## src/rtl/regfile_pkg.sv

```systemverilog
// Shared defaults and helpers for the scoreboarded register file.
package regfile_pkg;

    localparam int unsigned DATA_WIDTH_DEF = 32;
    localparam int unsigned ADDR_WIDTH_DEF = 5;
    localparam int unsigned NUM_READ_DEF   = 2;
    localparam int unsigned NUM_READ_MAX   = 4;

    // LSB position of a port's field inside a packed multi-port vector.
    function automatic int unsigned port_lsb(input int unsigned port, input int unsigned width);
        return port * width;
    endfunction

endpackage

```

## src/rtl/regfile_scoreboard.sv

```systemverilog
// Per-register pending-write tracking: issue reserves, writeback releases, flush clears all.
module regfile_scoreboard
    import regfile_pkg::*;
#(
    parameter int unsigned ADDR_WIDTH = ADDR_WIDTH_DEF,
    parameter int unsigned ZERO_REG   = 1
) (
    input  logic                         clk,
    input  logic                         rst_n,
    input  logic                         wr_en_i,
    input  logic [ADDR_WIDTH-1:0]        wr_addr_i,
    input  logic                         iss_en_i,
    input  logic [ADDR_WIDTH-1:0]        iss_addr_i,
    input  logic                         flush_i,
    output logic [(1<<ADDR_WIDTH)-1:0]   busy_o,
    output logic                         err_o
);

    localparam int unsigned DEPTH = 32'd1 << ADDR_WIDTH;

    logic [DEPTH-1:0] busy_q, busy_d;
    logic             err_q, err_d;
    logic             iss_zero;
    logic             iss_legal;

    assign iss_zero  = (ZERO_REG != 0) && (iss_addr_i == '0);
    // A same-cycle writeback to the reserved register frees it for the new producer.
    assign iss_legal = iss_zero || !busy_q[iss_addr_i] || (wr_en_i && (wr_addr_i == iss_addr_i));

    always_comb begin
        busy_d = busy_q;
        err_d  = err_q;
        if (flush_i) begin
            busy_d = '0;
        end else begin
            if (wr_en_i) begin
                busy_d[wr_addr_i] = 1'b0;
            end
            if (iss_en_i) begin
                if (!iss_legal) begin
                    err_d = 1'b1;
                end else if (!iss_zero) begin
                    busy_d[iss_addr_i] = 1'b1;
                end
            end
        end
    end

    always_ff @(posedge clk or negedge rst_n) begin
        if (!rst_n) begin
            busy_q <= '0;
            err_q  <= 1'b0;
        end else begin
            busy_q <= busy_d;
            err_q  <= err_d;
        end
    end

    assign busy_o = busy_q;
    assign err_o  = err_q;

endmodule

```

## src/rtl/regfile_sb.sv

```systemverilog
// Integer register file with combinational read ports, write-first bypass and hazard scoreboard.
module regfile_sb
    import regfile_pkg::*;
#(
    parameter int unsigned DATA_WIDTH = DATA_WIDTH_DEF,
    parameter int unsigned ADDR_WIDTH = ADDR_WIDTH_DEF,
    parameter int unsigned NUM_READ   = NUM_READ_DEF,
    parameter int unsigned ZERO_REG   = 1
) (
    input  logic                           clk,
    input  logic                           rst_n,
    input  logic [NUM_READ*ADDR_WIDTH-1:0] rd_addr,
    input  logic [NUM_READ-1:0]            rd_use,
    output logic [NUM_READ*DATA_WIDTH-1:0] rd_data,
    output logic [NUM_READ-1:0]            rd_busy,
    output logic                           stall,
    input  logic                           wr_en,
    input  logic [ADDR_WIDTH-1:0]          wr_addr,
    input  logic [DATA_WIDTH-1:0]          wr_data,
    input  logic                           iss_en,
    input  logic [ADDR_WIDTH-1:0]          iss_addr,
    output logic                           iss_ready,
    input  logic                           flush,
    output logic                           err
);

    localparam int unsigned DEPTH = 32'd1 << ADDR_WIDTH;

    if ((NUM_READ < 1) || (NUM_READ > NUM_READ_MAX)) begin : g_bad_num_read
        $error("regfile_sb: NUM_READ out of range");
    end

    logic [DATA_WIDTH-1:0] mem_q [DEPTH];
    logic [DEPTH-1:0]      busy;
    logic                  wr_ok;
    logic                  iss_zero;
    logic                  iss_hit;

    assign wr_ok = wr_en && !((ZERO_REG != 0) && (wr_addr == '0));

    always_ff @(posedge clk or negedge rst_n) begin
        if (!rst_n) begin
            for (int unsigned k = 0; k < DEPTH; k++) begin
                mem_q[k] <= '0;
            end
        end else if (wr_ok) begin
            mem_q[wr_addr] <= wr_data;
        end
    end

    regfile_scoreboard #(
        .ADDR_WIDTH (ADDR_WIDTH),
        .ZERO_REG   (ZERO_REG)
    ) u_scoreboard (
        .clk        (clk),
        .rst_n      (rst_n),
        .wr_en_i    (wr_en),
        .wr_addr_i  (wr_addr),
        .iss_en_i   (iss_en),
        .iss_addr_i (iss_addr),
        .flush_i    (flush),
        .busy_o     (busy),
        .err_o      (err)
    );

    // Each read port: zero register, then same-cycle writeback bypass, then array.
    for (genvar i = 0; i < NUM_READ; i++) begin : g_rd
        localparam int unsigned AL = port_lsb(i, ADDR_WIDTH);
        localparam int unsigned DL = port_lsb(i, DATA_WIDTH);

        logic [ADDR_WIDTH-1:0] addr;
        logic                  zero;
        logic                  hit;

        assign addr = rd_addr[AL +: ADDR_WIDTH];
        assign zero = (ZERO_REG != 0) && (addr == '0);
        assign hit  = wr_en && (wr_addr == addr);

        assign rd_data[DL +: DATA_WIDTH] = zero ? '0 : (hit ? wr_data : mem_q[addr]);
        assign rd_busy[i]                = busy[addr] && !hit && !zero;
    end

    assign stall = |(rd_use & rd_busy);

    assign iss_zero  = (ZERO_REG != 0) && (iss_addr == '0);
    assign iss_hit   = wr_en && (wr_addr == iss_addr);
    assign iss_ready = iss_zero || !busy[iss_addr] || iss_hit;

endmodule

```

## config.mk

```make
export PLATFORM = asap7
export DESIGN_NAME = regfile_sb
export DESIGN_NICKNAME = d
export VERILOG_FILES = /design/src/rtl/regfile_pkg.sv /design/src/rtl/regfile_scoreboard.sv /design/src/rtl/regfile_sb.sv
export SDC_FILE = /design/constraint.sdc
export NUM_CORES = 2
export LEC_CHECK = 0
export ABC_CLOCK_PERIOD_IN_PS = 880
export BUFFER_PORTS_ARGS = -buffer_cell BUFx2_ASAP7_75t_R
export CELL_PAD_IN_SITES_DETAIL_PLACEMENT = 1
export CELL_PAD_IN_SITES_GLOBAL_PLACEMENT = 1
export CORE_ASPECT_RATIO = 2
export CORE_UTILIZATION = 45
export CORNER = TC
export DETAILED_ROUTE_END_ITERATION = 12
export PLACE_DENSITY_LB_ADDON = 0.3
export REMOVE_ABC_BUFFERS = 1
export SLEW_MARGIN = 20
export SYNTH_ARGS = -nofsm -noshare
export SYNTH_HDL_FRONTEND = slang
export SYNTH_SLANG_ARGS = --single-unit
```

## constraint.sdc

```tcl
# times in ps, capacitances in fF
create_clock -name clk -period 880 [get_ports clk]
set_clock_uncertainty 10 [all_clocks]
set_input_delay 132 -clock clk [delete_from_list [all_inputs] [get_ports clk]]
set_output_delay 132 -clock clk [all_outputs]
set_load 1 [all_outputs]
```

==> key figures <==
Status
  • Status: completed

Clock tree
  • Cts bufs inserted: 52
  • Root buffer cell: BUFx16f
  • Post-CTS Setup Bufs: 0
  • Clock Latency Late Sink: 102 ps
  • Longest Clk Path Bufs: 3
  • Clock Sinks: 1,025
  • Post-CTS sizing: 0
  • Clock slew seen by the registers of the worst setup and hold paths: 17 ps
  • CTS tree: built
  • H-tree depth: 2
  • Hold_buf cts: 0

Global routing
  • Tot GR Track Use: 16.7%
  • GRT overflow: 0
  • First-pass GRT wire length: 46,300 um
  • Vias in the first global route: 68,600
  • Largest net degree at the start of global routing: 146

Floorplanning
  • Die Y: 67.1 um
  • CORE AREA: 2110 um^2
  • Full die area: 2320 um^2
  • Placement row count: 240
  • # IOs: 128
  • Die X: 34.6 um
  • Initial core utilization: 45.3%

Route
  • Vias: 77,500
  • Post-route ant nets: 0
  • Vias per Instance: 9.00
  • Wire length per cell: 3.89 um
  • 1st-iter DRT viols: 2,219
  • Final wirelength: 33,500 um
  • DR DRC count: 0
  • 1st-pass router iterations: 5

Worst setup path
  • Crit. End Element: output pin
  • Critical path launch point type: input port
  • Worst path cell trace: BUFx8 > BUFx10 > OA211x2 > AO21x1 > AO222x2 > AO221x1 > BUFx2
  • Crit Path Class: input port to output pin
  • Worst r2r path cells: 6
  • Arr. time, crit path: 617 ps
  • Worst-path maximum fanout: 121
  • CP max-delay cell: OA211x2
  • Max stage delay on crit path: 106 ps
  • Req. time, crit path: 738 ps

Synth
  • Synth Area per Inst: 0.130 um^2
  • Synth Instances: 7,335
  • Post-Syn Area: 955 um^2
  • Count of cell types in the netlist: 39
  • Synth area leader: DFFASRHQNx1
  • Yosys reg bits: 1,025
  • Sequential share of the synthesized area: 40.7%
  • Yosys Warn Count: 1
  • Top cell type's share of synthesized area: 40.7%
  • Top post-synthesis cells by area: DFFASRHQNx1, AO21x1, NOR2x1

Power and ir drop
  • Clk pwr share: 25.6%
  • Reg power frac: 43.6%
  • Net Switching: 0.00153 W
  • Net Sw Frac: 32.8%
  • Comb power frac: 30.8%
  • Peak supply drop: 2540 uV
  • Power density cells: 4570 nW/um^2
  • Leak Pwr: 657 nW
  • Internal power: 0.00314 W

STA
  • Final hold violation count: 0
  • Rel. slew slack: 7.11%
  • Final Worst Setup Slack: 121 ps
  • Period utilisation layout: 86.3%
  • Worst-Margin Slew: 297 ps
  • Fin crit period: 759 ps
  • Fmax: 1320 MHz
  • Max-slew violations: 0
  • Final setup violation count: 0
  • Setup TNS: 0 ps
  • Fin Hold WS: 21.7 ps
  • Unrepaired setup endpoints after global routing: false

Final layout
  • Area taken by multi-input logic gates: 488 um^2
  • Area grow syn2layout: 7.05%
  • Nets@finish: 8,032
  • Share of layout cells above drive strength 1: 21.1%
  • Antenna Cells: 0
  • # fillers: 14,100
  • FF+latch area: 389 um^2
  • Post-Layout Cell Count: 8,615

Run
  • Max_cap viols: 0

Worst hold path
  • HP Class: input port to asynchronous set/reset pin

Placement
  • Cells after DPL: 8,513
  • Pre-CTS WS: 126 ps
  • Post-DP HPWL: 20,300 um
  • IO Port Bufs: 127
  • Final RePlAce weighted congestion: 0.598
state kept, by name, indices dropped and copies added (netlist names):
signal	count
mem_q	992
u_scoreboard.err_o	1
u_scoreboard.busy_o	32
synthesized netlist by cell type, drive strengths merged:
cell type,n
AND2,299
AND3,87
AND4,26
AND5,1
AO21,1332
AO22,13
AO221,64
AO222,8
AO32,54
AO33,12
AOI21,10
AOI211,36
AOI22,42
AOI221,7
BUF,744
DFFASRHQN,1025
INV,498
NAND2,724
NAND3,2
NOR2,1057
OA21,137
OA211,702
OA33,30
OAI21,42
OAI22,36
OR2,81
OR3,159
OR4,85
OR5,7
TIEHI,1
XNOR2,6
XOR2,8
path summary, 6_finish.rpt:
path	start	end	slack (ps)
setup / recovery	rd_addr[0]	rd_data[21]	121
hold / removal	rst_n	mem_q[499]$_DFFE_PN0P_	22
setup reg to reg	u_scoreboard.busy_o[23]$_DFF_PN0_	u_scoreboard.err_o$_DFFE_PN0P_	622
hold reg to reg	u_scoreboard.err_o$_DFFE_PN0P_	u_scoreboard.err_o$_DFFE_PN0P_	59
max in group asynchronous	rst_n	mem_q[375]$_DFFE_PN0P_	521
min in group clk	iss_en	u_scoreboard.err_o$_DFFE_PN0P_	53
stage by stage:
stage / area (um^2) / power (W) / util, %
final: 1020 / 0.00467 / 48.5
after global routing: 1020 / 0.00478 / 48.5
after CTS: 1020 / 0.00464 / 48.4
after detailed placement: 991 / 0.00347 / 47.0
after global placement: 991 / 0.00344 / 47.0
after floorplan: 943 / 0.00314 / -
power groups by stage:
stage               combinational (W)  sequential [W]  clock, W
finish                        0.00143         0.00204   0.00119
global route                  0.00149         0.00205   0.00123
CTS                           0.00141         0.00203   0.00119
detailed placement            0.00140         0.00206         0
global placement              0.00138         0.00205         0
floorplan                     0.00113         0.00201         0
cell type report:
| type | count | area share (%) |
|---|---|---|
| clock buffer | 79 | 2.60 |
| clock inverter | 16 | 0.173 |
| inverter | 498 | 2.17 |
| multi-input combinational | 5067 | 47.8 |
| sequential | 1025 | 38.0 |
| tap | 601 | 1.71 |
| tie | 1025 | 4.39 |
| timing repair buffer | 304 | 3.19 |
worst max-delay path, delay by kind of cell:
kind	cells	cell delay, ps
AOI/OAI and AO/OA	4	209
buffers and inverters	3	131
cells in the final DEF (no fill, tap or decap), types with 6 or more instances in the layout:
master and count:
BUFx10 22, AO32x1 54, AO222x2 8, BUFx3 102
AO221x1 64, INVx3 9, OA33x2 30, OAI21x1 42
AOI221x1 7, DFFASRHQNx1 1025, AOI21x1 10, BUFx8 15
INVx1 488, OR3x1 159, BUFx6f 55, XNOR2x2 6
NOR2x1 1057, OAI22x1 36, AOI22x1 42, BUFx2 129
OR5x1 7, OA21x2 137, AND2x2 298, AO22x1 13
TIEHIx1 1025, AO33x2 12, AOI211x1 36, XOR2x2 8
AO21x1 1332, OR4x1 85, BUFx24 55, OR2x2 81
OA211x2 702, NAND2x1 724, AND4x1 26, AND3x1 87
cells by family after synthesis:
| group | Yosys count | share of synthesized area, % |
|---|---|---|
| buf+inv | 1242 | 8.18 |
| flops | 1025 | 40.7 |
| compound gates | 2525 | 27.5 |
| simple gates | 2528 | 23.4 |
| other cells | 1 | 0.00458 |
| xor+xnor | 14 | 0.235 |
routing by layer:
layer | global-route usage [%] | wire, um | up-vias
M4 | 3.45 | 4230 | 643
M5 | 4.59 | 1430 | 6
M6 | 0 | 2 | 2
M3 | 38.6 | 18200 | 6317
M2 | 34.1 | 9700 | 45200
M7 | 0 | 0 | -
M1 | - | - | 25300
No activity file was read; power rests on OpenSTA's default activity.
